This design was run with modified .lib files in place of the original ASAP7 PDK's. Gate delays, capacitances and power were changed (see the excerpt below), so these are not the results of the original ASAP7. The PDK's .lef, .gds and wire RC files are unchanged.

### src/rtl/uar_pkt_ctrl.sv
// rtl/uar_pkt_ctrl.sv - UART board packet controller: frame detect, validate, latch, watchdog
// Optional build macro UAR_CTRL_CELLCHK_EN enables rejection of frames containing an all-ones cell.
module uar_pkt_ctrl #(
  parameter int DATA_W      = 162,
  parameter int CELL_W      = 2,
  parameter int TIMEOUT_CYC = 1_600_000,
  parameter int RECOVER_CYC = 4
) (
  input  logic              clk_in,
  input  logic              rst_in,
  input  logic              rx_ready,
  input  logic [DATA_W-1:0] rx_data,
  output logic              rx_rst,
  output logic [DATA_W-1:0] brd_data,
  output logic              brd_valid,
  input  logic              brd_ack,
  output logic              brd_changed,
  output logic              overrun,
  output logic [15:0]       pkt_cnt,
  output logic [7:0]        err_cnt,
  output logic              busy
);

  localparam logic [1:0] ST_IDLE    = 2'd0;
  localparam logic [1:0] ST_RECV    = 2'd1;
  localparam logic [1:0] ST_CHECK   = 2'd2;
  localparam logic [1:0] ST_RECOVER = 2'd3;

  localparam logic [31:0] TIMEOUT_LAST = 32'(TIMEOUT_CYC - 1);
  localparam logic [31:0] RECOVER_LAST = 32'(RECOVER_CYC - 1);

  if (DATA_W % CELL_W != 0) begin : g_bad_width
    $error("DATA_W must be a multiple of CELL_W");
  end

  logic [1:0]        state_q, state_d;
  logic [31:0]       timer_q, timer_d;
  logic              rx_ready_q, rx_ready_d;
  logic [DATA_W-1:0] brd_data_q, brd_data_d;
  logic              brd_valid_q, brd_valid_d;
  logic              brd_changed_q, brd_changed_d;
  logic              overrun_q, overrun_d;
  logic [15:0]       pkt_cnt_q, pkt_cnt_d;
  logic [7:0]        err_cnt_q, err_cnt_d;

  logic fall, rise, frame_ok;

  assign fall = rx_ready_q & ~rx_ready;
  assign rise = rx_ready & ~rx_ready_q;

`ifdef UAR_CTRL_CELLCHK_EN
  always_comb begin
    frame_ok = 1'b1;
    for (int i = 0; i < DATA_W / CELL_W; i++) begin
      if (rx_data[i*CELL_W +: CELL_W] == {CELL_W{1'b1}}) frame_ok = 1'b0;
    end
  end
`else
  assign frame_ok = 1'b1;
`endif

  always_comb begin
    state_d       = state_q;
    timer_d       = timer_q;
    rx_ready_d    = rx_ready;
    brd_data_d    = brd_data_q;
    brd_valid_d   = brd_valid_q;
    brd_changed_d = brd_changed_q;
    overrun_d     = overrun_q;
    pkt_cnt_d     = pkt_cnt_q;
    err_cnt_d     = err_cnt_q;

    // Consumer handshake; a same-cycle accept in CHECK overrides this below.
    if (brd_valid_q && brd_ack) brd_valid_d = 1'b0;

    case (state_q)
      ST_IDLE: begin
        if (fall) begin
          state_d = ST_RECV;
          timer_d = 32'd0;
        end
      end
      ST_RECV: begin
        timer_d = timer_q + 32'd1;
        if (rise) begin
          state_d = ST_CHECK;
        end else if (timer_q == TIMEOUT_LAST) begin
          state_d = ST_RECOVER;
          timer_d = 32'd0;
          if (err_cnt_q != 8'hFF) err_cnt_d = err_cnt_q + 8'd1;
        end
      end
      ST_CHECK: begin
        state_d = ST_IDLE;
        if (frame_ok) begin
          brd_data_d    = rx_data;
          brd_changed_d = (rx_data != brd_data_q);
          pkt_cnt_d     = pkt_cnt_q + 16'd1;
          brd_valid_d   = 1'b1;
          if (brd_valid_q && !brd_ack) overrun_d = 1'b1;
        end else if (err_cnt_q != 8'hFF) begin
          err_cnt_d = err_cnt_q + 8'd1;
        end
      end
      default: begin
        timer_d = timer_q + 32'd1;
        if (timer_q == RECOVER_LAST) begin
          state_d = ST_IDLE;
          timer_d = 32'd0;
        end
      end
    endcase
  end

  always_ff @(posedge clk_in) begin
    if (rst_in) begin
      state_q       <= ST_IDLE;
      timer_q       <= 32'd0;
      rx_ready_q    <= 1'b1;
      brd_data_q    <= '0;
      brd_valid_q   <= 1'b0;
      brd_changed_q <= 1'b0;
      overrun_q     <= 1'b0;
      pkt_cnt_q     <= 16'd0;
      err_cnt_q     <= 8'd0;
    end else begin
      state_q       <= state_d;
      timer_q       <= timer_d;
      rx_ready_q    <= rx_ready_d;
      brd_data_q    <= brd_data_d;
      brd_valid_q   <= brd_valid_d;
      brd_changed_q <= brd_changed_d;
      overrun_q     <= overrun_d;
      pkt_cnt_q     <= pkt_cnt_d;
      err_cnt_q     <= err_cnt_d;
    end
  end

  assign rx_rst      = rst_in | (state_q == ST_RECOVER);
  assign busy        = (state_q != ST_IDLE);
  assign brd_data    = brd_data_q;
  assign brd_valid   = brd_valid_q;
  assign brd_changed = brd_changed_q;
  assign overrun     = overrun_q;
  assign pkt_cnt     = pkt_cnt_q;
  assign err_cnt     = err_cnt_q;

endmodule
### config.mk
export PLATFORM = asap7
export DESIGN_NAME = uar_pkt_ctrl
export DESIGN_NICKNAME = d
export VERILOG_FILES = /design/src/rtl/uar_pkt_ctrl.sv
export SDC_FILE = /design/constraint.sdc
export NUM_CORES = 1
export LEC_CHECK = 0
export BC_NLDM_LIB_FILES = /design/modified/asap7sc7p5t_AO_RVT_FF_nldm_211120.lib /design/modified/asap7sc7p5t_INVBUF_RVT_FF_nldm_220122.lib /design/modified/asap7sc7p5t_OA_RVT_FF_nldm_211120.lib /design/modified/asap7sc7p5t_SIMPLE_RVT_FF_nldm_211120.lib /design/modified/asap7sc7p5t_SEQ_RVT_FF_nldm_220123.lib
export BUFFER_PORTS_ARGS = -buffer_cell BUFx2_ASAP7_75t_R
export CORE_ASPECT_RATIO = 1.75
export CORE_UTILIZATION = 40
export CORNER = BC
export DETAILED_ROUTE_END_ITERATION = 8
export HOLD_SLACK_MARGIN = 12.0
export PLACE_DENSITY = 0.77
export SYNTH_ARGS = -nofsm -noshare
export SYNTH_HDL_FRONTEND = slang
export SYNTH_SLANG_ARGS = --single-unit
### constraint.sdc
# times in ps, capacitances in fF
create_clock -name clk_in -period 330 [get_ports clk_in]
set_input_delay 0 -clock clk_in [delete_from_list [all_inputs] [get_ports clk_in]]
set_output_delay 0 -clock clk_in [all_outputs]
set_load 2 [all_outputs]
### asap7_excerpts/config.mk
# From asap7/config.mk (excerpt)
# The design's config.mk overrides what is set with ?=.
export DONT_USE_CELLS          = *x1p*_ASAP7* *xp*_ASAP7*
export DONT_USE_CELLS          += SDF* ICG*
export PLACE_DENSITY ?= 0.60
export MIN_ROUTING_LAYER       ?= M2
export MIN_CLK_ROUTING_LAYER   ?= M4
export MAX_ROUTING_LAYER       ?= M7
### asap7_excerpts/tech.lef
# From asap7/lef/asap7_tech_1x_201209.lef (excerpt)
LAYER M2
  TYPE ROUTING ;
  DIRECTION HORIZONTAL ;
  WIDTH 0.018 ;
  PITCH 0.045 0.036 ;
END M2
LAYER M3
  TYPE ROUTING ;
  DIRECTION VERTICAL ;
  PITCH 0.036 ;
  WIDTH 0.018 ;
END M3
LAYER M4
  TYPE ROUTING ;
  DIRECTION HORIZONTAL ;
  PITCH 0.048 ;
  WIDTH 0.024 ;
END M4
LAYER M5
  TYPE ROUTING ;
  DIRECTION VERTICAL ;
  PITCH 0.048 ;
  WIDTH 0.024 ;
END M5
LAYER M6
  TYPE ROUTING ;
  DIRECTION HORIZONTAL ;
  PITCH 0.064 ;
  WIDTH 0.032 ;
END M6
LAYER M7
  TYPE ROUTING ;
  DIRECTION VERTICAL ;
  PITCH 0.064 ;
  WIDTH 0.032 ;
  TYPE ROUTING ;
  DIRECTION VERTICAL ;
END M7
# From asap7/lef/asap7sc7p5t_28_R_1x_220121a.lef (excerpt)
SITE asap7sc7p5t
  CLASS CORE ;
  SIZE 0.054 BY 0.270 ;
END asap7sc7p5t
### asap7_excerpts/setRC.tcl
# From asap7/setRC.tcl (excerpt)
# Resistance in kohm and capacitance in fF, per um of wire. Final timing uses extracted values instead.
set_layer_rc -layer M2 -resistance 4.62311E-02 -capacitance 1.84542E-01
set_layer_rc -layer M3 -resistance 3.63251E-02 -capacitance 1.53955E-01
set_layer_rc -layer M4 -resistance 2.03083E-02 -capacitance 1.89434E-01
set_layer_rc -layer M5 -resistance 1.93005E-02 -capacitance 1.71593E-01
set_layer_rc -layer M6 -resistance 1.18619E-02 -capacitance 1.76146E-01
set_layer_rc -layer M7 -resistance 1.25311E-02 -capacitance 1.47030E-01
set_wire_rc -signal -resistance 3.23151E-02 -capacitance 1.73323E-01
set_wire_rc -clock -resistance 5.13971E-02 -capacitance 1.44549E-01
### asap7_excerpts/modified/cells.lib
/* modified .lib (not the original values) */
/* An excerpt, not the whole library; the values are the modified ones that the flow read. Cells:
   for some kinds of gate, the type with the most instances after synthesis of the first run. It
   also covers part of the worst setup path after layout of the first run. Delay tables are given
   for some arcs of that path, cut to the rows and columns near its slews and loads. Where several
   tables fit an arc's edges, the slowest sets its delay; tables that set no delay on this path are
   left out. The other tables are samples, cut to their first index points. All files have the units
   and conditions of the first. Other cells, attributes and tables are omitted. */
/* /design/modified/asap7sc7p5t_AO_RVT_FF_nldm_211120.lib (modified) */
library (asap7sc7p5t_AO_RVT_FF_nldm_211120) {
  delay_model : table_lookup;
  capacitive_load_unit (1,ff);
  leakage_power_unit : "1pW";
  time_unit : "1ps";
  voltage_unit : "1V";
  nom_voltage : 0.77;
  lu_table_template (delay_template_7x7_x1) {
    variable_1 : input_net_transition;
    variable_2 : total_output_net_capacitance;
  }
  power_lut_template (power_template_7x7_x1) {
    variable_1 : input_transition_time;
    variable_2 : total_output_net_capacitance;
  }
  cell (AO21x1_ASAP7_75t_R) {
    area : 0.08748;
    leakage_power () {
      value : 221.441;
    }
    pin (Y) {
      direction : output;
      function : "(A1 * A2) + (B)";
      timing () {
        related_pin : "A1";
        timing_sense : positive_unate;
        timing_type : combinational;
        cell_fall (delay_template_7x7_x1) {
          index_1 ("160, 320");
          index_2 ("0.72, 1.44, 2.88");
          values ( \
            "24.909, 26.602, 29.3162", \
            "33.9028, 35.77, 38.7123" \
          );
        }
      }
      internal_power () {
        related_pin : "B";
        when : "(!A1 * !A2)";
        rise_power (power_template_7x7_x1) {
          index_1 ("5, 10, 20");
          index_2 ("0.72, 1.44, 2.88");
          values ( \
            "0.135774, 0.142161, 0.1477", \
            "0.129254, 0.13451, 0.140244", \
            "0.125437, 0.130202, 0.136257" \
          );
        }
      }
    }
    pin (A1) {
      direction : input;
      capacitance : 0.954812;
    }
    pin (A2) {
      direction : input;
      capacitance : 0.976626;
    }
    pin (B) {
      direction : input;
      capacitance : 0.977073;
    }
  }
}
/* /design/modified/asap7sc7p5t_INVBUF_RVT_FF_nldm_220122.lib (modified) */
library (asap7sc7p5t_INVBUF_RVT_FF_nldm_211120) {
  lu_table_template (delay_template_7x7_x1) {
    variable_1 : input_net_transition;
    variable_2 : total_output_net_capacitance;
  }
  cell (BUFx2_ASAP7_75t_R) {
    area : 0.0729;
    leakage_power () {
      value : 151.343;
    }
    pin (Y) {
      direction : output;
      function : "A";
      timing () {
        related_pin : "A";
        timing_sense : positive_unate;
        timing_type : combinational;
        cell_fall (delay_template_7x7_x1) {
          index_1 ("10, 20, 40");
          index_2 ("1.44, 2.88, 5.76");
          values ( \
            "11.8761, 13.6236, 16.6147", \
            "14.3453, 16.0997, 19.093", \
            "18.1013, 19.958, 23.0533" \
          );
        }
      }
    }
    pin (A) {
      direction : input;
      capacitance : 0.807859;
    }
  }
  cell (BUFx6f_ASAP7_75t_R) {
    area : 0.1458;
    pin (Y) {
      direction : output;
      function : "A";
      timing () {
        related_pin : "A";
        timing_sense : positive_unate;
        timing_type : combinational;
        cell_fall (delay_template_7x7_x1) {
          index_1 ("80, 160");
          index_2 ("92.16, 184.32");
          values ( \
            "51.13, 79.7947", \
            "58.471, 87.1378" \
          );
        }
      }
    }
    pin (A) {
      direction : input;
      capacitance : 1.86642;
    }
  }
  cell (INVx1_ASAP7_75t_R) {
    area : 0.04374;
    leakage_power () {
      value : 82.8451;
    }
    pin (Y) {
      direction : output;
      function : "!A";
    }
    pin (A) {
      direction : input;
      capacitance : 0.895668;
    }
  }
  cell (INVx2_ASAP7_75t_R) {
    area : 0.05832;
    pin (Y) {
      direction : output;
      function : "!A";
      timing () {
        related_pin : "A";
        timing_sense : negative_unate;
        timing_type : combinational;
        cell_fall (delay_template_7x7_x1) {
          index_1 ("20, 40, 80");
          index_2 ("46.08, 92.16");
          values ( \
            "34.7359, 65.1806", \
            "38.3702, 68.7944", \
            "45.7395, 76.1577" \
          );
        }
      }
    }
    pin (A) {
      direction : input;
      capacitance : 1.72979;
    }
  }
}
/* /design/modified/asap7sc7p5t_OA_RVT_FF_nldm_211120.lib (modified) */
library (asap7sc7p5t_OA_RVT_FF_nldm_211120) {
  lu_table_template (delay_template_7x7_x1) {
    variable_1 : input_net_transition;
    variable_2 : total_output_net_capacitance;
  }
  power_lut_template (power_template_7x7_x1) {
    variable_1 : input_transition_time;
    variable_2 : total_output_net_capacitance;
  }
  cell (OA211x2_ASAP7_75t_R) {
    area : 0.11664;
    leakage_power () {
      value : 226.332;
    }
    pin (Y) {
      direction : output;
      function : "(A1 * B * C) + (A2 * B * C)";
      timing () {
        related_pin : "B";
        timing_sense : positive_unate;
        timing_type : combinational;
        when : "(A1 * A2 * C)";
        cell_fall (delay_template_7x7_x1) {
          index_1 ("5, 10");
          index_2 ("1.44, 2.88, 5.76");
          values ( \
            "21.2238, 23.6133, 27.409", \
            "22.5382, 24.925, 28.7294" \
          );
        }
      }
      internal_power () {
        related_pin : "C";
        when : "(!A1 * A2 * B)";
        rise_power (power_template_7x7_x1) {
          index_1 ("5, 10");
          index_2 ("1.44, 2.88");
          values ( \
            "0.251546, 0.258122", \
            "0.249213, 0.255566" \
          );
        }
      }
    }
    pin (A1) {
      direction : input;
      capacitance : 0.703516;
    }
    pin (A2) {
      direction : input;
      capacitance : 0.741545;
    }
    pin (B) {
      direction : input;
      capacitance : 0.568122;
    }
    pin (C) {
      direction : input;
      capacitance : 0.581439;
    }
  }
}
/* /design/modified/asap7sc7p5t_SIMPLE_RVT_FF_nldm_211120.lib (modified) */
library (asap7sc7p5t_SIMPLE_RVT_FF_nldm_250407) {
  lu_table_template (delay_template_7x7) {
    variable_1 : input_net_transition;
    variable_2 : total_output_net_capacitance;
  }
  cell (AND3x1_ASAP7_75t_R) {
    area : 0.08748;
    cell_leakage_power : 98.0131;
    leakage_power () {
      value : 98.0131;
    }
    pin (Y) {
      direction : output;
      function : "(A * B * C)";
      timing () {
        related_pin : "A";
        timing_sense : positive_unate;
        timing_type : combinational;
        cell_rise (delay_template_7x7) {
          index_1 ("5, 10");
          index_2 ("0.72, 1.44, 2.88");
          values ( \
            "8.81892, 10.2522, 12.6997", \
            "9.52199, 10.9473, 13.391" \
          );
        }
      }
    }
    pin (A) {
      direction : input;
      capacitance : 0.685988;
    }
    pin (B) {
      direction : input;
      capacitance : 0.643069;
    }
    pin (C) {
      direction : input;
      capacitance : 0.677688;
    }
  }
  cell (MAJx2_ASAP7_75t_R) {
    area : 0.13122;
    cell_leakage_power : 235.642;
    leakage_power () {
      value : 235.642;
    }
    pin (Y) {
      direction : output;
      function : "(A * B) + (A * C) + (B * C)";
      timing () {
        related_pin : "A";
        timing_sense : positive_unate;
        timing_type : combinational;
        cell_rise (delay_template_7x7) {
          index_1 ("5, 10");
          index_2 ("1.44, 2.88, 5.76");
          values ( \
            "15.0712, 17.4029, 21.3918", \
            "16.3811, 18.7092, 22.6884" \
          );
        }
      }
    }
    pin (A) {
      direction : input;
      capacitance : 0.858116;
    }
    pin (B) {
      direction : input;
      capacitance : 1.62591;
    }
    pin (C) {
      direction : input;
      capacitance : 1.40018;
    }
  }
  cell (NAND2x1_ASAP7_75t_R) {
    area : 0.08748;
    cell_leakage_power : 104.423;
    leakage_power () {
      value : 104.423;
    }
    pin (Y) {
      direction : output;
      function : "(!A) + (!B)";
      timing () {
        related_pin : "A";
        timing_sense : negative_unate;
        timing_type : combinational;
        cell_rise (delay_template_7x7) {
          index_1 ("5, 10");
          index_2 ("0.72, 1.44, 2.88");
          values ( \
            "7.13454, 8.97662, 12.5574", \
            "8.64246, 10.4955, 14.1007" \
          );
        }
      }
    }
    pin (A) {
      direction : input;
      capacitance : 1.49978;
    }
    pin (B) {
      direction : input;
      capacitance : 1.50196;
    }
  }
  cell (NOR2x1_ASAP7_75t_R) {
    area : 0.08748;
    cell_leakage_power : 80.7363;
    leakage_power () {
      value : 80.7363;
    }
    pin (Y) {
      direction : output;
      function : "(!A * !B)";
      timing () {
        related_pin : "A";
        timing_sense : negative_unate;
        timing_type : combinational;
        cell_rise (delay_template_7x7) {
          index_1 ("5, 10");
          index_2 ("0.72, 1.44, 2.88");
          values ( \
            "3.91273, 5.00209, 7.13275", \
            "4.61554, 5.73967, 7.88099" \
          );
        }
      }
    }
    pin (A) {
      direction : input;
      capacitance : 1.28554;
    }
    pin (B) {
      direction : input;
      capacitance : 1.30294;
    }
  }
  cell (OR4x1_ASAP7_75t_R) {
    area : 0.10206;
    cell_leakage_power : 121.556;
    leakage_power () {
      value : 121.556;
    }
    pin (Y) {
      direction : output;
      function : "(A) + (B) + (C) + (D)";
      timing () {
        related_pin : "A";
        timing_sense : positive_unate;
        timing_type : combinational;
        cell_rise (delay_template_7x7) {
          index_1 ("5, 10");
          index_2 ("0.72, 1.44");
          values ( \
            "6.54492, 7.89626", \
            "7.48007, 8.83305" \
          );
        }
      }
    }
    pin (A) {
      direction : input;
      capacitance : 0.880286;
    }
    pin (B) {
      direction : input;
      capacitance : 0.822284;
    }
    pin (C) {
      direction : input;
      capacitance : 0.820528;
    }
    pin (D) {
      direction : input;
      capacitance : 0.844794;
    }
  }
  cell (XNOR2x2_ASAP7_75t_R) {
    area : 0.16038;
    cell_leakage_power : 239.266;
    leakage_power () {
      value : 239.266;
    }
    pin (Y) {
      direction : output;
      function : "(A * B) + (!A * !B)";
      timing () {
        related_pin : "A";
        timing_sense : non_unate;
        timing_type : combinational;
        cell_rise (delay_template_7x7) {
          index_1 ("5, 10, 20");
          index_2 ("1.44, 2.88");
          values ( \
            "12.6485, 14.0316", \
            "13.3533, 14.7397", \
            "14.5869, 15.9715" \
          );
        }
      }
    }
    pin (A) {
      direction : input;
      capacitance : 1.60172;
    }
    pin (B) {
      direction : input;
      capacitance : 1.50122;
    }
  }
}
/* /design/modified/asap7sc7p5t_SEQ_RVT_FF_nldm_220123.lib (modified) */
library (asap7sc7p5t_SEQ_RVT_FF_nldm_220123) {
  lu_table_template (delay_template_7x7) {
    variable_1 : input_net_transition;
    variable_2 : total_output_net_capacitance;
  }
  power_lut_template (passive_power_template_7x1) {
    variable_1 : input_transition_time;
  }
  cell (DFFHQNx1_ASAP7_75t_R) {
    area : 0.2916;
    leakage_power () {
      value : 387.294;
    }
    pin (QN) {
      direction : output;
      function : "IQN";
      timing () {
        related_pin : "CLK";
        timing_sense : non_unate;
        timing_type : rising_edge;
        cell_rise (delay_template_7x7) {
          index_1 ("10, 20");
          index_2 ("5.76, 11.52, 23.04");
          values ( \
            "30.3293, 39.433, 56.758", \
            "31.7996, 40.8951, 58.2255" \
          );
        }
      }
    }
    pin (CLK) {
      direction : input;
      capacitance : 0.605532;
      internal_power () {
        when : "(!D * !QN)";
        fall_power (passive_power_template_7x1) {
          index_1 ("5, 10");
          values ( \
            "0.635046, 0.62992" \
          );
        }
      }
    }
    pin (D) {
      direction : input;
      capacitance : 0.720766;
    }
    ff (IQN,IQNN) {
      clocked_on : "CLK";
      next_state : "!D";
    }
  }
}
The following results are with the modified .lib, not the original.
# Use of the excerpt's cells after synthesis of the first run
[synth_cells_by_type] cell="DFFHQNx1" n=224 total_area_um2=65.318
[synth_cells_by_type] cell="INVx1" n=220 total_area_um2=9.623
[synth_cells_by_type] cell="AO21x1" n=171 total_area_um2=14.959
[synth_cells_by_type] cell="OA211x2" n=167 total_area_um2=19.479
[synth_cells_by_type] cell="BUFx2" n=79 total_area_um2=5.759
[synth_cells_by_type] cell="XNOR2x2" n=78 total_area_um2=12.510
[synth_cells_by_type] cell="OR4x1" n=46 total_area_um2=4.695
[synth_cells_by_type] cell="AND3x1" n=38 total_area_um2=3.324
[synth_cells_by_type] cell="NAND2x1" n=30 total_area_um2=2.624
[synth_cells_by_type] cell="NOR2x1" n=10 total_area_um2=0.875
[synth_cells_by_type] cell="BUFx6f" n=2 total_area_um2=0.292
[synth_cells_by_type] cell="MAJx2" n=1 total_area_um2=0.131
[synth_cells_by_type] cell="INVx2" n=1 total_area_um2=0.058
[synth_cells_by_type] cell="other types (27)" n=207 total_area_um2=25.311
[synth_cells_by_type] cell="all cells" n=1274 total_area_um2=164.958

# Worst setup path after layout of the first run, arc by arc
# With extracted wires. A load is pins plus wire; the timer also models wire resistance, so a delay can differ from the table's value at that load.
[layout_launch] kind="reg-to-reg" launch_clock_arrival_ps=51.3
[layout_path_arcs] cell="DFFHQNx1" arc="CLK->QN" edge_in_out="rise->rise" wire_delay_in_ps=0.0 input_transition_ps=17.0 fanout=8 load_cap_fF=10.21 arc_delay_ps=37.8 t_out_ps=89.1
[layout_path_arcs] cell="INVx2" arc="A->Y" edge_in_out="rise->fall" wire_delay_in_ps=0.6 input_transition_ps=40.5 fanout=40 load_cap_fF=51.55 arc_delay_ps=26.4 t_out_ps=116.1
[layout_path_arcs] cell="BUFx6f" arc="A->Y" edge_in_out="fall->fall" wire_delay_in_ps=28.8 input_transition_ps=120.5 fanout=98 load_cap_fF=113.19 arc_delay_ps=31.5 t_out_ps=176.4
[layout_path_arcs] cell="AO21x1" arc="A1->Y" edge_in_out="fall->fall" wire_delay_in_ps=107.7 input_transition_ps=339.4 fanout=1 load_cap_fF=1.18 arc_delay_ps=36.1 t_out_ps=320.2
[layout_path_arcs] cell="OA211x2" arc="B->Y" edge_in_out="fall->fall" wire_delay_in_ps=0.2 input_transition_ps=9.8 fanout=1 load_cap_fF=1.42 arc_delay_ps=22.4 t_out_ps=342.8
[layout_path_arcs] cell="BUFx2" arc="A->Y" edge_in_out="fall->fall" wire_delay_in_ps=0.2 input_transition_ps=11.3 fanout=1 load_cap_fF=1.16 arc_delay_ps=11.8 t_out_ps=354.7
[layout_capture] arrival_ps=354.9 required_time_ps=378.0 slack_ps=23.1

The following results are with the modified .lib, not the original.
==> results of run 1 <==
==> per-stage QoR <==
stage | utilization | worst slack, ps | power (mW) | cell area, sq um
2_1_floorplan | - | 165.6 | 1.470 | 165.0
3_3_place_gp | 0.4693 | 111.1 | 1.637 | 191.7
3_5_place_dp | 0.4693 | 111.8 | 1.640 | 191.7
4_1_cts | 0.5423 | 100.4 | 2.422 | 221.5
5_1_grt | 0.6187 | 38.86 | 2.612 | 252.7
6_report | 0.6187 | 23.13 | 2.574 | 252.7
==> worst paths after layout <==
kind	start	end	slack (ps)	depth (start not counted)
max	state_q[1]	brd_data[92]	23	5
min	rx_data[36]	brd_data[36]	-2	5
max reg2reg	state_q[1]	brd_data[92]	23	5
min reg2reg	err_cnt[3]	err_cnt[3]	25	1
==> cells by family after synthesis <==
family	Yosys count	synth area share
AO/OA/AOI/OAI	442	0.2950
XOR/XNOR	89	0.08662
adder cells (fa/ha/maj)	1	0.0007955
buffers and inverters	305	0.09705
flip-flops	224	0.3960
AND/OR/NAND/NOR	213	0.1245
==> layer usage <==
layer	part of all wire	vias to the layer above	track usage	routed length, um
M1	-	6637	-	-
M2	0.30	9377	0.2608	1930
M3	0.51	1842	0.2562	3323
M4	0.13	315	0.03240	816
M5	0.061	0	0.03765	397
M6	0	0	0	0
M7	0	-	0	0
==> report_power, final <==
group / switching [mW] / leakage, nW / total, mW / internal, mW
clock: 0.431 / 6.67 / 0.708 / 0.278
sequential: 0.0689 / 94.6 / 1.03 / 0.959
combinational: 0.403 / 232 / 0.837 / 0.434
total: 0.902 / 333 / 2.57 / 1.67
==> Yosys cell counts, types with 7 or more instances <==
master	number
AND4x1_ASAP7_75t_R	7
OR4x1_ASAP7_75t_R	46
OR5x1_ASAP7_75t_R	19
OAI22x1_ASAP7_75t_R	32
NOR2x1_ASAP7_75t_R	10
OR3x1_ASAP7_75t_R	25
AND3x1_ASAP7_75t_R	38
AO221x1_ASAP7_75t_R	12
INVx1_ASAP7_75t_R	220
OR2x2_ASAP7_75t_R	12
XOR2x2_ASAP7_75t_R	10
OAI21x1_ASAP7_75t_R	12
AND2x2_ASAP7_75t_R	14
AO21x1_ASAP7_75t_R	171
AO22x1_ASAP7_75t_R	36
BUFx2_ASAP7_75t_R	79
NAND2x1_ASAP7_75t_R	30
XNOR2x2_ASAP7_75t_R	78
OA211x2_ASAP7_75t_R	167
DFFHQNx1_ASAP7_75t_R	224
==> layout make-up <==
class	instances	area (sq um)	area share
repair buffers	1151	84.35	0.3337
clock inverters	4	0.4666	0.001846
inverters	222	9.769	0.03865
well taps	198	5.774	0.02285
multi-input cells	745	83.69	0.3311
flip-flops and latches	224	65.35	0.2586
clock buffers	13	3.339	0.01321
==> placed cells by master, fill, tap and decap left out, drive strengths merged, types with 20 or more instances in the layout <==
cell type,instances
OA211,167
AO22,36
AO21,171
OR5,20
DFFHQN,224
INV,226
BUF,1164
AND3,40
OR4,48
OR3,26
OAI22,32
XNOR2,79
NAND2,30
==> flip-flops by register name (all words and copies together), names as in the netlist <==
| name | flops |
|---|---|
| rx_ready_q | 1 |
| err_cnt | 8 |
| overrun | 1 |
| brd_valid | 1 |
| pkt_cnt | 16 |
| brd_data | 162 |
| brd_changed | 1 |
| state_q | 2 |
| timer_q | 32 |
==> critical path: stages (launching register included) <==
cell and delay [ps]:
DFFHQNx1_ASAP7_75t_R 38, INVx2_ASAP7_75t_R 26, BUFx6f_ASAP7_75t_R 32, AO21x1_ASAP7_75t_R 36, OA211x2_ASAP7_75t_R 22, BUFx2_ASAP7_75t_R 12
==> what timing repair did <==
action / 4_1_cts / 5_1_grt
endpoints found under the hold margin: 204 / 179
hold buffers: 357 / 428
endpoints found under the setup margin: 0 / 0
setup buffers: 0 / 0
==> report_table.html, run 1 <==
<table>
<tr><th>Metric</th><th>Value</th></tr>
<tr><th colspan="2">Power and ir drop</th></tr>
<tr><td>Maximum vdd ir drop</td><td>0.007257 V</td></tr>
<tr><td>Leak Pwr</td><td>332.9 nW</td></tr>
<tr><td>PwrDens</td><td>10190 nW/um^2</td></tr>
<tr><th colspan="2">Placed design</th></tr>
<tr><td>Post-detail-place hpwl</td><td>3694 um</td></tr>
<tr><td>Cell count after placement</td><td>1755</td></tr>
<tr><td>Final weighted congestion of routability-driven global placement</td><td>0.5932</td></tr>
<tr><td>Number of buffer cells added on primary ports</td><td>356</td></tr>
<tr><th colspan="2">STA</th></tr>
<tr><td>Final Max Slew Viols</td><td>43</td></tr>
<tr><td>Maximum frequency from static timing analysis</td><td>3.259 GHz</td></tr>
<tr><td>Slew headroom</td><td>-0.09644</td></tr>
<tr><td>Worst Clk Skew</td><td>6.577 ps</td></tr>
<tr><td>Minimum clock period</td><td>306.9 ps</td></tr>
<tr><td>Worst-margin pin slew</td><td>350.9 ps</td></tr>
<tr><td>Final period utilization</td><td>0.9299</td></tr>
<tr><td>Setup total negative slack</td><td>0 ps</td></tr>
<tr><td>Worst Hold Margin</td><td>-1.662 ps</td></tr>
<tr><td>Final setup violation count</td><td>0</td></tr>
<tr><td>Final hold violations</td><td>5</td></tr>
<tr><td>Unrepaired setup endpoints after global routing</td><td>no</td></tr>
<tr><th colspan="2">Cells and area</th></tr>
<tr><td>Area growth from synthesis to final layout</td><td>53.21%</td></tr>
<tr><td>Fill cell total of the finished layout</td><td>1576</td></tr>
<tr><td>Diodes inserted</td><td>0</td></tr>
<tr><td>Layout cell share with drive strength beyond 1</td><td>0.6223</td></tr>
<tr><td>Post-route insts no fill</td><td>2557</td></tr>
<tr><td>NumNets Final</td><td>2521</td></tr>
<tr><th colspan="2">Synth</th></tr>
<tr><td>Cell count after synthesis</td><td>1274</td></tr>
<tr><td>Syn_nets</td><td>1440</td></tr>
<tr><td>Post-synth ARST share</td><td>0</td></tr>
<tr><td>Distinct cells, synth</td><td>40</td></tr>
<tr><td>Cell accounting for the most synthesized area</td><td>DFFHQNx1_ASAP7_75t_R</td></tr>
<tr><td>Cell area after synthesis</td><td>165.0 sq um</td></tr>
<tr><td>Top cell type's share of synthesized area</td><td>0.3960</td></tr>
<tr><td>Ys flop type</td><td>DFFHQNx1_ASAP7_75t_R</td></tr>
<tr><td>Register area share after synthesis</td><td>0.3960</td></tr>
<tr><td>Synthesis-stage register bit count</td><td>224</td></tr>
<tr><td>Mean instance size in the synthesized netlist</td><td>0.1295 sq um</td></tr>
<tr><td>Number of synthesis warnings</td><td>1</td></tr>
<tr><td>Most area-consuming cells after synthesis</td><td>DFFHQNx1_ASAP7_75t_R (40%), OA211x2_ASAP7_75t_R (12%), AO21x1_ASAP7_75t_R (9.1%), XNOR2x2_ASAP7_75t_R (7.6%), INVx1_ASAP7_75t_R (5.8%)</td></tr>
<tr><th colspan="2">Die</th></tr>
<tr><td>Horizontal die dimension</td><td>17.35 um</td></tr>
<tr><td>Floorplan die height</td><td>28.86 um</td></tr>
<tr><td>Floorplan die area</td><td>500.8 sq um</td></tr>
<tr><td>I/O pins</td><td>357</td></tr>
<tr><td>Count of standard-cell rows</td><td>99</td></tr>
<tr><td>Starting density of the core</td><td>0.4038</td></tr>
<tr><td>Std-Cell Core Area</td><td>408.5 sq um</td></tr>
<tr><th colspan="2">Setup path</th></tr>
<tr><td>Worst setup path category</td><td>reg2reg</td></tr>
<tr><td>Worst Path Arrival</td><td>355 ps</td></tr>
<tr><td>Critical path endpoint category</td><td>flip-flop</td></tr>
<tr><td>Highest fanout seen on the critical path</td><td>98</td></tr>
<tr><td>Kind of launch point of the worst setup path</td><td>flip-flop</td></tr>
<tr><td>CP Data Required Time</td><td>378 ps</td></tr>
<tr><th colspan="2">Routing</th></tr>
<tr><td>Length of the first detailed-routing pass in iterations</td><td>4</td></tr>
<tr><td>Detailed-route DRC error count</td><td>0</td></tr>
<tr><td>Antenna Violating Nets Remaining</td><td>0</td></tr>
<tr><td>Drt initial violations</td><td>378</td></tr>
<tr><td>Detailed-route via count</td><td>18170</td></tr>
<tr><td>DR vias/cell</td><td>7.106</td></tr>
<tr><td>Final routed wire length divided by cell count</td><td>2.529 um</td></tr>
<tr><td>WL final</td><td>6467 um</td></tr>
<tr><th colspan="2">Outcome</th></tr>
<tr><td>Violations in the final reports</td><td>hold timing, slew limit</td></tr>
<tr><td>Status</td><td>complete, but fails checks</td></tr>
<tr><th colspan="2">Clocking</th></tr>
<tr><td>CTS Buffer Depth</td><td>3</td></tr>
<tr><td>Worst-path clk slew</td><td>25 ps</td></tr>
<tr><td>Clk root buf</td><td>BUFx8_ASAP7_75t_R</td></tr>
<tr><td># resized after CTS</td><td>0</td></tr>
<tr><td>Clock latency reported for the late side of the worst-skew pair</td><td>53 ps</td></tr>
<tr><td>CTS tree</td><td>done</td></tr>
<tr><td>Number of sinks handled by clock tree synthesis</td><td>224</td></tr>
<tr><td>H-tree level count</td><td>1</td></tr>
<tr><td>CTS buffer count</td><td>11</td></tr>
<tr><th colspan="2">Global routing</th></tr>
<tr><td>GRT Residual Overflow</td><td>0</td></tr>
<tr><td>Total track usage</td><td>0.1209</td></tr>
<tr><td>Largest net degree at the start of global routing</td><td>102</td></tr>
<tr><td>Via count of the first global-routing pass</td><td>14440</td></tr>
<tr><td>Wire length of the first global-routing pass</td><td>7806 um</td></tr>
<tr><th colspan="2">Min path</th></tr>
<tr><td>Hold/Removal Path Class</td><td>in2reg</td></tr>
<tr><th colspan="2">Run</th></tr>
<tr><td>Max-capacitance violation count</td><td>0</td></tr>
</table>
Note: power is estimated with default switching activity, not from simulation.
==> inputs of run 2 (changes only) <==
--- a/config.mk
+++ b/config.mk
@@ -8,11 +8,11 @@
 export BC_NLDM_LIB_FILES = /design/modified/asap7sc7p5t_AO_RVT_FF_nldm_211120.lib /design/modified/asap7sc7p5t_INVBUF_RVT_FF_nldm_220122.lib /design/modified/asap7sc7p5t_OA_RVT_FF_nldm_211120.lib /design/modified/asap7sc7p5t_SIMPLE_RVT_FF_nldm_211120.lib /design/modified/asap7sc7p5t_SEQ_RVT_FF_nldm_220123.lib
 export BUFFER_PORTS_ARGS = -buffer_cell BUFx2_ASAP7_75t_R
 export CORE_ASPECT_RATIO = 1.75
-export CORE_UTILIZATION = 40
+export CORE_UTILIZATION = 56
 export CORNER = BC
 export DETAILED_ROUTE_END_ITERATION = 8
 export HOLD_SLACK_MARGIN = 12.0
-export PLACE_DENSITY = 0.77
+export PLACE_DENSITY = 0.95
 export SYNTH_ARGS = -nofsm -noshare
 export SYNTH_HDL_FRONTEND = slang
 export SYNTH_SLANG_ARGS = --single-unit
The following results are with the modified .lib, not the original.
==> run 2 against run 1 <==
The flow now finishes without violations; core utilization grew 25 points; combinational power grew 3.0%; clock-buffer cell count grew 1; register-to-register slack gained 86 ps; critical path depth shrank 1; sequential share of layout area grew 0.18 points; critical endpoint is now brd_data[27].
==> report_table.html, run 2 (synthesis results as in run 1) <==
<table>
<tr><th>Metric</th><th>Value</th></tr>
<tr><th colspan="2">Cells and area</th></tr>
<tr><td>Post-layout util</td><td>0.8678 (+0.2491)</td></tr>
<tr><td>Commonest non-fill, non-tap cell in the layout</td><td>BUFx2_ASAP7_75t_R</td></tr>
<tr><td>Layout cell share with drive strength beyond 1</td><td>0.6199 (-0.002417)</td></tr>
<tr><td>NumNets Final</td><td>2507 (-0.56%)</td></tr>
<tr><td>Max FFs per register</td><td>162 (unchanged)</td></tr>
<tr><td>Top library cells by usage in the layout, fill and taps aside</td><td>BUFx2_ASAP7_75t_R (1127), DFFHQNx1_ASAP7_75t_R (223), INVx1_ASAP7_75t_R (219)</td></tr>
<tr><td>Area growth from synthesis to final layout</td><td>52.15%</td></tr>
<tr><td>Diodes inserted</td><td>0 (unchanged)</td></tr>
<tr><td>Post-route insts no fill</td><td>2510 (-1.8%)</td></tr>
<tr><th colspan="2">Setup path</th></tr>
<tr><td>Setup crit start</td><td>state_q[0]</td></tr>
<tr><td>Worst Path Arrival</td><td>267 ps (-88 ps)</td></tr>
<tr><td>Crit-path slowest cell</td><td>DFFHQNx3_ASAP7_75t_R</td></tr>
<tr><td>Slowest stage delay, CP</td><td>58 ps (+20 ps)</td></tr>
<tr><td>Worst setup path category</td><td>reg2reg</td></tr>
<tr><td>Kind of launch point of the worst setup path</td><td>flip-flop</td></tr>
<tr><td>Worst-path cell chain</td><td>BUFx6f &gt; AO21x1 &gt; OA211x2 &gt; BUFx2</td></tr>
<tr><td>Critical path endpoint category</td><td>flip-flop</td></tr>
<tr><td>CP Data Required Time</td><td>376 ps (-2 ps)</td></tr>
<tr><td>Depth of the worst register-to-register path</td><td>4 (-1)</td></tr>
<tr><td>Highest fanout seen on the critical path</td><td>68 (-31%)</td></tr>
<tr><td>Startpoint of the most critical register-to-register path</td><td>state_q[0]</td></tr>
<tr><th colspan="2">Clocking</th></tr>
<tr><td>Clock latency reported for the late side of the worst-skew pair</td><td>54 ps (about the same)</td></tr>
<tr><td>H-tree level count</td><td>1 (unchanged)</td></tr>
<tr><td>CTS Buffer Depth</td><td>3 (unchanged)</td></tr>
<tr><td>Worst-path clk slew</td><td>18 ps (-6 ps)</td></tr>
<tr><td>Post CTS Setup Buffer Count</td><td>0 (unchanged)</td></tr>
<tr><td>Clk root buf</td><td>BUFx8_ASAP7_75t_R</td></tr>
<tr><td>CTS tree</td><td>done</td></tr>
<tr><td>CTS buffer count</td><td>11 (unchanged)</td></tr>
<tr><td>Number of sinks handled by clock tree synthesis</td><td>224 (unchanged)</td></tr>
<tr><th colspan="2">Global routing</th></tr>
<tr><td>Largest net degree at the start of global routing</td><td>98 (-3.9%)</td></tr>
<tr><td>Via count of the first global-routing pass</td><td>15170 (+5.1%)</td></tr>
<tr><td>Grt M2 use</td><td>0.3389 (+0.07812)</td></tr>
<tr><td>Total track usage</td><td>0.1802 (+0.05932)</td></tr>
<tr><td>Wire length of the first global-routing pass</td><td>8489 um (+8.7%)</td></tr>
<tr><td>Busiest metal layer after global routing</td><td>M3</td></tr>
<tr><td>M3 usage in global routing</td><td>0.3981 (+0.1420)</td></tr>
<tr><td>Global routing M4 resource utilization</td><td>0.05123 (+0.01884)</td></tr>
<tr><td>GRT Residual Overflow</td><td>0 (unchanged)</td></tr>
<tr><th colspan="2">STA</th></tr>
<tr><td>Unrepaired setup endpoints after global routing</td><td>no</td></tr>
<tr><td>Worst-margin pin slew</td><td>231.4 ps (-119.5 ps)</td></tr>
<tr><td>Final Max Slew Viols</td><td>0 (-100%)</td></tr>
<tr><td>Final period utilization</td><td>0.6696 (-0.2603)</td></tr>
<tr><td>Maximum frequency from static timing analysis</td><td>4.525 GHz (+39%)</td></tr>
<tr><td>Worst Clk Skew</td><td>8.305 ps (+1.728 ps)</td></tr>
<tr><td>Final setup violation count</td><td>0 (unchanged)</td></tr>
<tr><td>Setup total negative slack</td><td>0 ps (unchanged)</td></tr>
<tr><td>Final hold violations</td><td>0 (-5)</td></tr>
<tr><td>Slew headroom</td><td>0.2769 (+0.3733)</td></tr>
<tr><td>Minimum clock period</td><td>221.0 ps (-85.89 ps)</td></tr>
<tr><th colspan="2">Die</th></tr>
<tr><td>Std-Cell Core Area</td><td>289.2 sq um (-29%)</td></tr>
<tr><td>Count of standard-cell rows</td><td>83 (-16%)</td></tr>
<tr><td>Starting density of the core</td><td>0.5703 (+0.1665)</td></tr>
<tr><td>Floorplan die area</td><td>369.9 sq um (-26%)</td></tr>
<tr><td>Floorplan die height</td><td>24.70 um (-14%)</td></tr>
<tr><td>Horizontal die dimension</td><td>14.97 um (-14%)</td></tr>
<tr><td>I/O pins</td><td>357 (unchanged)</td></tr>
<tr><th colspan="2">Routing</th></tr>
<tr><td>Drt initial violations</td><td>665 (+76%)</td></tr>
<tr><td>DR vias/cell</td><td>8.106 (+14%)</td></tr>
<tr><td>Antenna Violating Nets Remaining</td><td>0 (unchanged)</td></tr>
<tr><td>Detailed-route via count</td><td>20350 (+12%)</td></tr>
<tr><td>WL final</td><td>7813 um (+21%)</td></tr>
<tr><td>Detailed-route DRC error count</td><td>0 (unchanged)</td></tr>
<tr><td>Final routed wire length divided by cell count</td><td>3.113 um (+23%)</td></tr>
<tr><td>Length of the first detailed-routing pass in iterations</td><td>6 (+2)</td></tr>
<tr><th colspan="2">Power and ir drop</th></tr>
<tr><td>Sw power</td><td>0.9397 mW (+4.1%)</td></tr>
<tr><td>Portion of total power attributed to the clock network</td><td>0.273 (-0.002)</td></tr>
<tr><td>Internal Power</td><td>1.673 mW (about the same)</td></tr>
<tr><td>Maximum vdd ir drop</td><td>0.005456 V (-25%)</td></tr>
<tr><td>Switching power as a share of total power</td><td>0.3597 (+0.009108)</td></tr>
<tr><td>Share of power burned in registers</td><td>0.397 (-0.003)</td></tr>
<tr><td>PwrDens</td><td>10410 nW/um^2 (+2.2%)</td></tr>
<tr><td>Relative contribution of combinational cells to total power</td><td>0.330 (+0.005)</td></tr>
<tr><td>Leak Pwr</td><td>332.0 nW (-0.27%)</td></tr>
<tr><th colspan="2">Min path</th></tr>
<tr><td>Hold/Removal Path Class</td><td>in2reg</td></tr>
<tr><td>Worst min-delay path startpoint</td><td>rx_data[63]</td></tr>
<tr><td>Worst hold path cell count</td><td>5 (unchanged)</td></tr>
<tr><th colspan="2">Placed design</th></tr>
<tr><td>Cell count after placement</td><td>1724 (-1.8%)</td></tr>
<tr><td>Final weighted congestion of routability-driven global placement</td><td>0.6248 (+5.3%)</td></tr>
<tr><td>Number of buffer cells added on primary ports</td><td>356 (unchanged)</td></tr>
<tr><td>Post-detail-place hpwl</td><td>3552 um (-3.9%)</td></tr>
<tr><th colspan="2">Outcome</th></tr>
<tr><td>Status</td><td>finished clean</td></tr>
<tr><th colspan="2">Run</th></tr>
<tr><td>Max-capacitance violation count</td><td>0 (unchanged)</td></tr>
</table>
-- run 2: power by group through the flow --
stage          clock network [mW]  logic, mW  registers, mW
2_1_floorplan                   0      0.429           1.04
3_5_place_dp                    0      0.577           1.06
6_report                    0.714      0.862           1.04
3_3_place_gp                    0      0.572           1.06
5_1_grt                     0.721      0.868           1.04
4_1_cts                     0.702      0.680           1.03
-- run 2: timing repair --
item,CTS,global route
resized for setup,0,0
endpoints found under the setup margin,0,0
endpoints found under the hold margin,185,169
hold buffers,351,419
-- run 2: layout make-up --
type	count	area, sq um
multi-input combinational	745	83.69
sequential	224	65.35
clock inverter	2	0.5395
tap	166	4.841
fill	740	38.24
timing repair buffer	1137	83.34
clock buffer	14	3.455
inverter	222	9.769
-- run 2: critical path: cells and delay by family, from the launching register on --
| family | cells | cell delay, ps |
|---|---|---|
| flip-flops | 1 | 58 |
| AO/OA/AOI/OAI | 2 | 49 |
| buffers and inverters | 2 | 36 |
-- run 2: path summary, 6_finish.rpt --
path	end	slack, ps
setup / recovery	brd_data[27]	109
hold / removal	brd_data[63]	3
setup reg to reg	brd_data[27]	109
hold reg to reg	err_cnt[3]	25
-- run 2: through the flow --
stage	instance area, sq um	hold WS (ps)	total power [mW]	setup WS, ps
after global routing	251.0	1.306	2.626	122.2
final	251.0	2.597	2.613	109.0
after global placement	190.9	16.37	1.629	125.8
after detailed placement	190.9	16.77	1.634	124.1
after floorplan	165.0	4.099	1.470	165.6
after CTS	220.4	-29.46	2.411	123.4
-- run 2: per-layer routing --
layer | share of wire | wire (um)
M2 | 0.23 | 1805
M3 | 0.47 | 3678
M4 | 0.17 | 1320
M5 | 0.12 | 906
M6 | 0.0045 | 35
M7 | 0.0087 | 68
==> inputs of run 3 (changes only) <==
--- a/config.mk
+++ b/config.mk
@@ -5,14 +5,15 @@
 export SDC_FILE = /design/constraint.sdc
 export NUM_CORES = 1
 export LEC_CHECK = 0
+export ABC_AREA = 1
 export BC_NLDM_LIB_FILES = /design/modified/asap7sc7p5t_AO_RVT_FF_nldm_211120.lib /design/modified/asap7sc7p5t_INVBUF_RVT_FF_nldm_220122.lib /design/modified/asap7sc7p5t_OA_RVT_FF_nldm_211120.lib /design/modified/asap7sc7p5t_SIMPLE_RVT_FF_nldm_211120.lib /design/modified/asap7sc7p5t_SEQ_RVT_FF_nldm_220123.lib
 export BUFFER_PORTS_ARGS = -buffer_cell BUFx2_ASAP7_75t_R
 export CORE_ASPECT_RATIO = 1.75
-export CORE_UTILIZATION = 56
+export CORE_UTILIZATION = 55
 export CORNER = BC
 export DETAILED_ROUTE_END_ITERATION = 8
 export HOLD_SLACK_MARGIN = 12.0
-export PLACE_DENSITY = 0.95
+export PLACE_DENSITY = 0.94
 export SYNTH_ARGS = -nofsm -noshare
 export SYNTH_HDL_FRONTEND = slang
 export SYNTH_SLANG_ARGS = --single-unit
==> constraint.sdc (replaced) <==
# times in ps, capacitances in fF
create_clock -name clk_in -period 220 [get_ports clk_in]
set_input_delay 0 -clock clk_in [delete_from_list [all_inputs] [get_ports clk_in]]
set_output_delay 0 -clock clk_in [all_outputs]
set_load 2 [all_outputs]
The following results are with the modified .lib, not the original.
==> run 3 against run 2 <==
Clock skew grew 0.50 ps; core utilization is 3.3 points lower; clock power increased by 60%; synthesized cell count up 27%; wire length is 7.6% higher.
==> report_table.html, run 3 <==
<table>
<tr><th>Metric</th><th>Value</th></tr>
<tr><th colspan="2">Outcome</th></tr>
<tr><td>Status</td><td>finished clean</td></tr>
<tr><th colspan="2">Routing</th></tr>
<tr><td>Final routed wire length divided by cell count</td><td>2.839 um (-8.8%)</td></tr>
<tr><td>Drt initial violations</td><td>493 (-26%)</td></tr>
<tr><td>DR vias/cell</td><td>7.399 (-8.7%)</td></tr>
<tr><td>Antenna Violating Nets Remaining</td><td>0 (unchanged)</td></tr>
<tr><td>Length of the first detailed-routing pass in iterations</td><td>6 (unchanged)</td></tr>
<tr><td>WL final</td><td>8409 um (+7.6%)</td></tr>
<tr><td>Detailed-route via count</td><td>21920 (+7.7%)</td></tr>
<tr><td>Detailed-route DRC error count</td><td>0 (unchanged)</td></tr>
<tr><th colspan="2">Setup path</th></tr>
<tr><td>CP Data Required Time</td><td>266 ps (-110 ps)</td></tr>
<tr><td>Kind of launch point of the worst setup path</td><td>flip-flop</td></tr>
<tr><td>Destination of the worst register-to-register timing path</td><td>brd_data[93]</td></tr>
<tr><td>Critical path endpoint category</td><td>flip-flop</td></tr>
<tr><td>Worst setup path category</td><td>reg2reg</td></tr>
<tr><td>Worst Path Arrival</td><td>240 ps (-27 ps)</td></tr>
<tr><td>Depth of the worst register-to-register path</td><td>6 (+2)</td></tr>
<tr><td>Worst-path cell chain</td><td>INVx1 &gt; NOR2x2 &gt; INVx2 &gt; BUFx6f &gt; OA21x2 &gt; BUFx2</td></tr>
<tr><td>Startpoint of the most critical register-to-register path</td><td>state_q[0]</td></tr>
<tr><td>Buffers plus inverters on the worst setup path</td><td>4 (+2)</td></tr>
<tr><td>Kind of cell adding the most delay to the critical path</td><td>buffers and inverters</td></tr>
<tr><td>Highest fanout seen on the critical path</td><td>45 (-34%)</td></tr>
<tr><td>Crit-path slowest cell</td><td>OA21x2_ASAP7_75t_R</td></tr>
<tr><td>Slowest stage delay, CP</td><td>31 ps (-28 ps)</td></tr>
<tr><td>Worst reg2reg setup slack</td><td>26 ps (-83 ps)</td></tr>
<tr><th colspan="2">Die</th></tr>
<tr><td>Count of standard-cell rows</td><td>90 (+8.4%)</td></tr>
<tr><td>Std-Cell Core Area</td><td>338.5 sq um (+17%)</td></tr>
<tr><td>Floorplan die area</td><td>424.5 sq um (+15%)</td></tr>
<tr><td>Horizontal die dimension</td><td>16.01 um (+6.9%)</td></tr>
<tr><td>Floorplan die height</td><td>26.52 um (+7.3%)</td></tr>
<tr><td>I/O pins</td><td>357 (unchanged)</td></tr>
<tr><td>Starting density of the core</td><td>0.5580 (-0.01238)</td></tr>
<tr><th colspan="2">Global routing</th></tr>
<tr><td>Largest net degree at the start of global routing</td><td>71 (-28%)</td></tr>
<tr><td>Via count of the first global-routing pass</td><td>16890 (+11%)</td></tr>
<tr><td>Total track usage</td><td>0.1723 (-0.007895)</td></tr>
<tr><td>GRT Residual Overflow</td><td>0 (unchanged)</td></tr>
<tr><td>Wire length of the first global-routing pass</td><td>9305 um (+9.6%)</td></tr>
<tr><th colspan="2">Min path</th></tr>
<tr><td>Worst Hold End</td><td>brd_data[49]</td></tr>
<tr><td>Worst min-delay path startpoint</td><td>rx_data[49]</td></tr>
<tr><td>Hold/Removal Path Class</td><td>in2reg</td></tr>
<tr><td>Worst hold path cell count</td><td>7 (+2)</td></tr>
<tr><th colspan="2">Clocking</th></tr>
<tr><td>Number of sinks handled by clock tree synthesis</td><td>224 (unchanged)</td></tr>
<tr><td>Post CTS Setup Buffer Count</td><td>0 (unchanged)</td></tr>
<tr><td>Clock latency reported for the late side of the worst-skew pair</td><td>55 ps (+2 ps)</td></tr>
<tr><td>Clk root buf</td><td>BUFx8_ASAP7_75t_R</td></tr>
<tr><td>CTS Buffer Depth</td><td>3 (unchanged)</td></tr>
<tr><td>CTS tree</td><td>done</td></tr>
<tr><td>H-tree level count</td><td>1 (unchanged)</td></tr>
<tr><td>Worst-path clk slew</td><td>26 ps (+8 ps)</td></tr>
<tr><td>CTS buffer count</td><td>11 (unchanged)</td></tr>
<tr><th colspan="2">STA</th></tr>
<tr><td>Final setup violation count</td><td>0 (unchanged)</td></tr>
<tr><td>Final Max Slew Viols</td><td>0 (unchanged)</td></tr>
<tr><td>Slew headroom</td><td>0.5983 (+0.3215)</td></tr>
<tr><td>Setup total negative slack</td><td>0 ps (unchanged)</td></tr>
<tr><td>Worst-margin pin slew</td><td>128.5 ps (-102.9 ps)</td></tr>
<tr><td>Worst Clk Skew</td><td>8.807 ps (+0.5022 ps)</td></tr>
<tr><td>Maximum frequency from static timing analysis</td><td>5.154 GHz (+14%)</td></tr>
<tr><td>Final hold violations</td><td>0 (unchanged)</td></tr>
<tr><td>Final period utilization</td><td>0.8819 (+0.2123)</td></tr>
<tr><td>Final WS setup</td><td>25.97 ps (-83.04 ps)</td></tr>
<tr><td>Minimum clock period</td><td>194.0 ps (-26.96 ps)</td></tr>
<tr><td>Unrepaired setup endpoints after global routing</td><td>no</td></tr>
<tr><th colspan="2">Cells and area</th></tr>
<tr><td>Commonest non-fill, non-tap cell in the layout</td><td>BUFx2_ASAP7_75t_R</td></tr>
<tr><td>Non-Filler Cell Area, Final</td><td>282.8 sq um (+13%)</td></tr>
<tr><td>Area growth from synthesis to final layout</td><td>49.69%</td></tr>
<tr><td>NumNets Final</td><td>2944 (+17%)</td></tr>
<tr><td>Fill cell total of the finished layout</td><td>728 (-1.6%)</td></tr>
<tr><td>Max FFs per register</td><td>162 (unchanged)</td></tr>
<tr><td>Layout cell share with drive strength beyond 1</td><td>0.6916 (+0.07171)</td></tr>
<tr><td>Top library cells by usage in the layout, fill and taps aside</td><td>BUFx2_ASAP7_75t_R (1194), OA21x2_ASAP7_75t_R (341), NOR2x1_ASAP7_75t_R (273)</td></tr>
<tr><td>Diodes inserted</td><td>0 (unchanged)</td></tr>
<tr><th colspan="2">Synth</th></tr>
<tr><td>Most area-consuming cells after synthesis</td><td>DFFHQNx1_ASAP7_75t_R (35%), OA21x2_ASAP7_75t_R (18%), NOR2x1_ASAP7_75t_R (13%), AND2x2_ASAP7_75t_R (12%), INVx1_ASAP7_75t_R (5.6%)</td></tr>
<tr><td>Cell area after synthesis</td><td>188.9 sq um (+15%)</td></tr>
<tr><td>Ys flop type</td><td>DFFHQNx1_ASAP7_75t_R</td></tr>
<tr><td>Distinct cells, synth</td><td>24 (-40%)</td></tr>
<tr><td>Leading cell types by count after synthesis</td><td>OA21x2_ASAP7_75t_R (341), NOR2x1_ASAP7_75t_R (274), AND2x2_ASAP7_75t_R (269)</td></tr>
<tr><td>Register area share after synthesis</td><td>0.3458 (-0.05018)</td></tr>
<tr><td>Synthesis-stage register bit count</td><td>224 (unchanged)</td></tr>
<tr><td>Most repeated cell in the gate-level netlist after synthesis</td><td>OA21x2_ASAP7_75t_R</td></tr>
<tr><td>Cell accounting for the most synthesized area</td><td>DFFHQNx1_ASAP7_75t_R</td></tr>
<tr><td>Cell count after synthesis</td><td>1622 (+27%)</td></tr>
<tr><td>Mean instance size in the synthesized netlist</td><td>0.1165 sq um (-10%)</td></tr>
<tr><td>Top cell type's share of synthesized area</td><td>0.3458 (-0.05018)</td></tr>
<tr><td>Syn_nets</td><td>1788 (+24%)</td></tr>
<tr><td>Number of synthesis warnings</td><td>1 (unchanged)</td></tr>
<tr><td>Post-synth ARST share</td><td>0 (unchanged)</td></tr>
<tr><th colspan="2">Power and ir drop</th></tr>
<tr><td>Maximum vdd ir drop</td><td>0.009012 V (+65%)</td></tr>
<tr><td>Leak Pwr</td><td>384.6 nW (+16%)</td></tr>
<tr><td>PwrDens</td><td>16210 nW/um^2 (+56%)</td></tr>
<tr><th colspan="2">Placed design</th></tr>
<tr><td>Number of buffer cells added on primary ports</td><td>356 (unchanged)</td></tr>
<tr><td>Final weighted congestion of routability-driven global placement</td><td>0.5766 (-7.7%)</td></tr>
<tr><td>Post-detail-place hpwl</td><td>3783 um (+6.5%)</td></tr>
<tr><td>Dpl cell area</td><td>217.4 sq um (+14%)</td></tr>
<tr><td>Worst setup timing slack at the placement stage</td><td>74.18 ps (-49.96 ps)</td></tr>
<tr><th colspan="2">Run</th></tr>
<tr><td>Max-capacitance violation count</td><td>0 (unchanged)</td></tr>
</table>
## run 3: cell count changes in the layout (fill, tap and decap cells not counted), moves of 29 or more
cell	before	now
OA211x2_ASAP7_75t_R	167	1
AO21x1_ASAP7_75t_R	171	14
NOR2x1_ASAP7_75t_R	10	273
OAI22x1_ASAP7_75t_R	32	0
AND2x2_ASAP7_75t_R	14	269
XNOR2x2_ASAP7_75t_R	78	24
XOR2x2_ASAP7_75t_R	10	55
NAND2x1_ASAP7_75t_R	29	0
BUFx2_ASAP7_75t_R	1127	1194
OR4x1_ASAP7_75t_R	46	0
AO22x1_ASAP7_75t_R	36	0
OA21x2_ASAP7_75t_R	3	341
## run 3: report_power, final
part	internal (mW)	switching [mW]	total (mW)
clock	0.457	0.684	1.14
sequential	1.51	0.157	1.67
combinational	0.886	0.886	1.77
## run 3: metrics by stage
| step | cells | hold slack, ps | util | power [mW] |
|---|---|---|---|---|
| floorplan | 1622 | 0.4476 | - | 2.604 |
| global placement | 2108 | 12.14 | 0.6421 | 2.918 |
| detailed placement | 2108 | 12.39 | 0.6421 | 2.934 |
| CTS | 2552 | -35.00 | 0.7469 | 4.227 |
| global route | 2962 | 9.330 | 0.8352 | 4.616 |
| finish | 2962 | 11.33 | 0.8352 | 4.584 |
## run 3: what timing repair did
item,4_1_cts,5_1_grt
endpoints found under the hold margin,221,188
resized for setup,0,0
hold buffers,427,410
## run 3: cell families after synthesis
group | Yosys count | synth area share
XOR/XNOR | 79 | 0.06707
flip-flops | 224 | 0.3458
AND/OR/NAND/NOR | 647 | 0.3058
AO/OA/AOI/OAI | 368 | 0.1987
buffers and inverters | 304 | 0.08259
## run 3: per-layer routing
layer / track usage / vias to the layer above / wire length (um)
M1: - / 7376 / -
M2: 0.3141 / 10840 / 2050
M3: 0.3852 / 3022 / 4167
M4: 0.04948 / 672 / 1326
M5: 0.08504 / 4 / 862
M6: 0 / 0 / 1
M7: 0.001323 / - / 0
## run 3: worst max path at each step
stage / end / from / depth (start not counted)
6_report: brd_data[93] / state_q[0] / 6
5_1_grt: brd_data[75] / state_q[0] / 6
4_1_cts: brd_data[76] / state_q[0] / 6
3_5_place_dp: brd_data[127] / state_q[0] / 5
3_3_place_gp: brd_data[130] / state_q[0] / 5
2_1_floorplan: err_cnt[5] / timer_q[0] / 10
## run 3: cell type report
| type | instances | area [sq um] | share of cell area |
|---|---|---|---|
| multi-input combinational | 1094 | 108.0 | 0.3821 |
| timing repair buffer | 1205 | 89.19 | 0.3154 |
| sequential | 224 | 65.32 | 0.2310 |
| inverter | 242 | 10.61 | 0.03754 |
| tap | 180 | 5.249 | 0.01856 |
| clock buffer | 14 | 3.660 | 0.01294 |
| clock inverter | 3 | 0.6998 | 0.002475 |
## run 3: tightest hold or removal path: stages
cell and delay [ps]:
BUFx2_ASAP7_75t_R 9, BUFx2_ASAP7_75t_R 10, BUFx2_ASAP7_75t_R 9, BUFx2_ASAP7_75t_R 10, BUFx2_ASAP7_75t_R 12, OA21x2_ASAP7_75t_R 14, BUFx2_ASAP7_75t_R 10
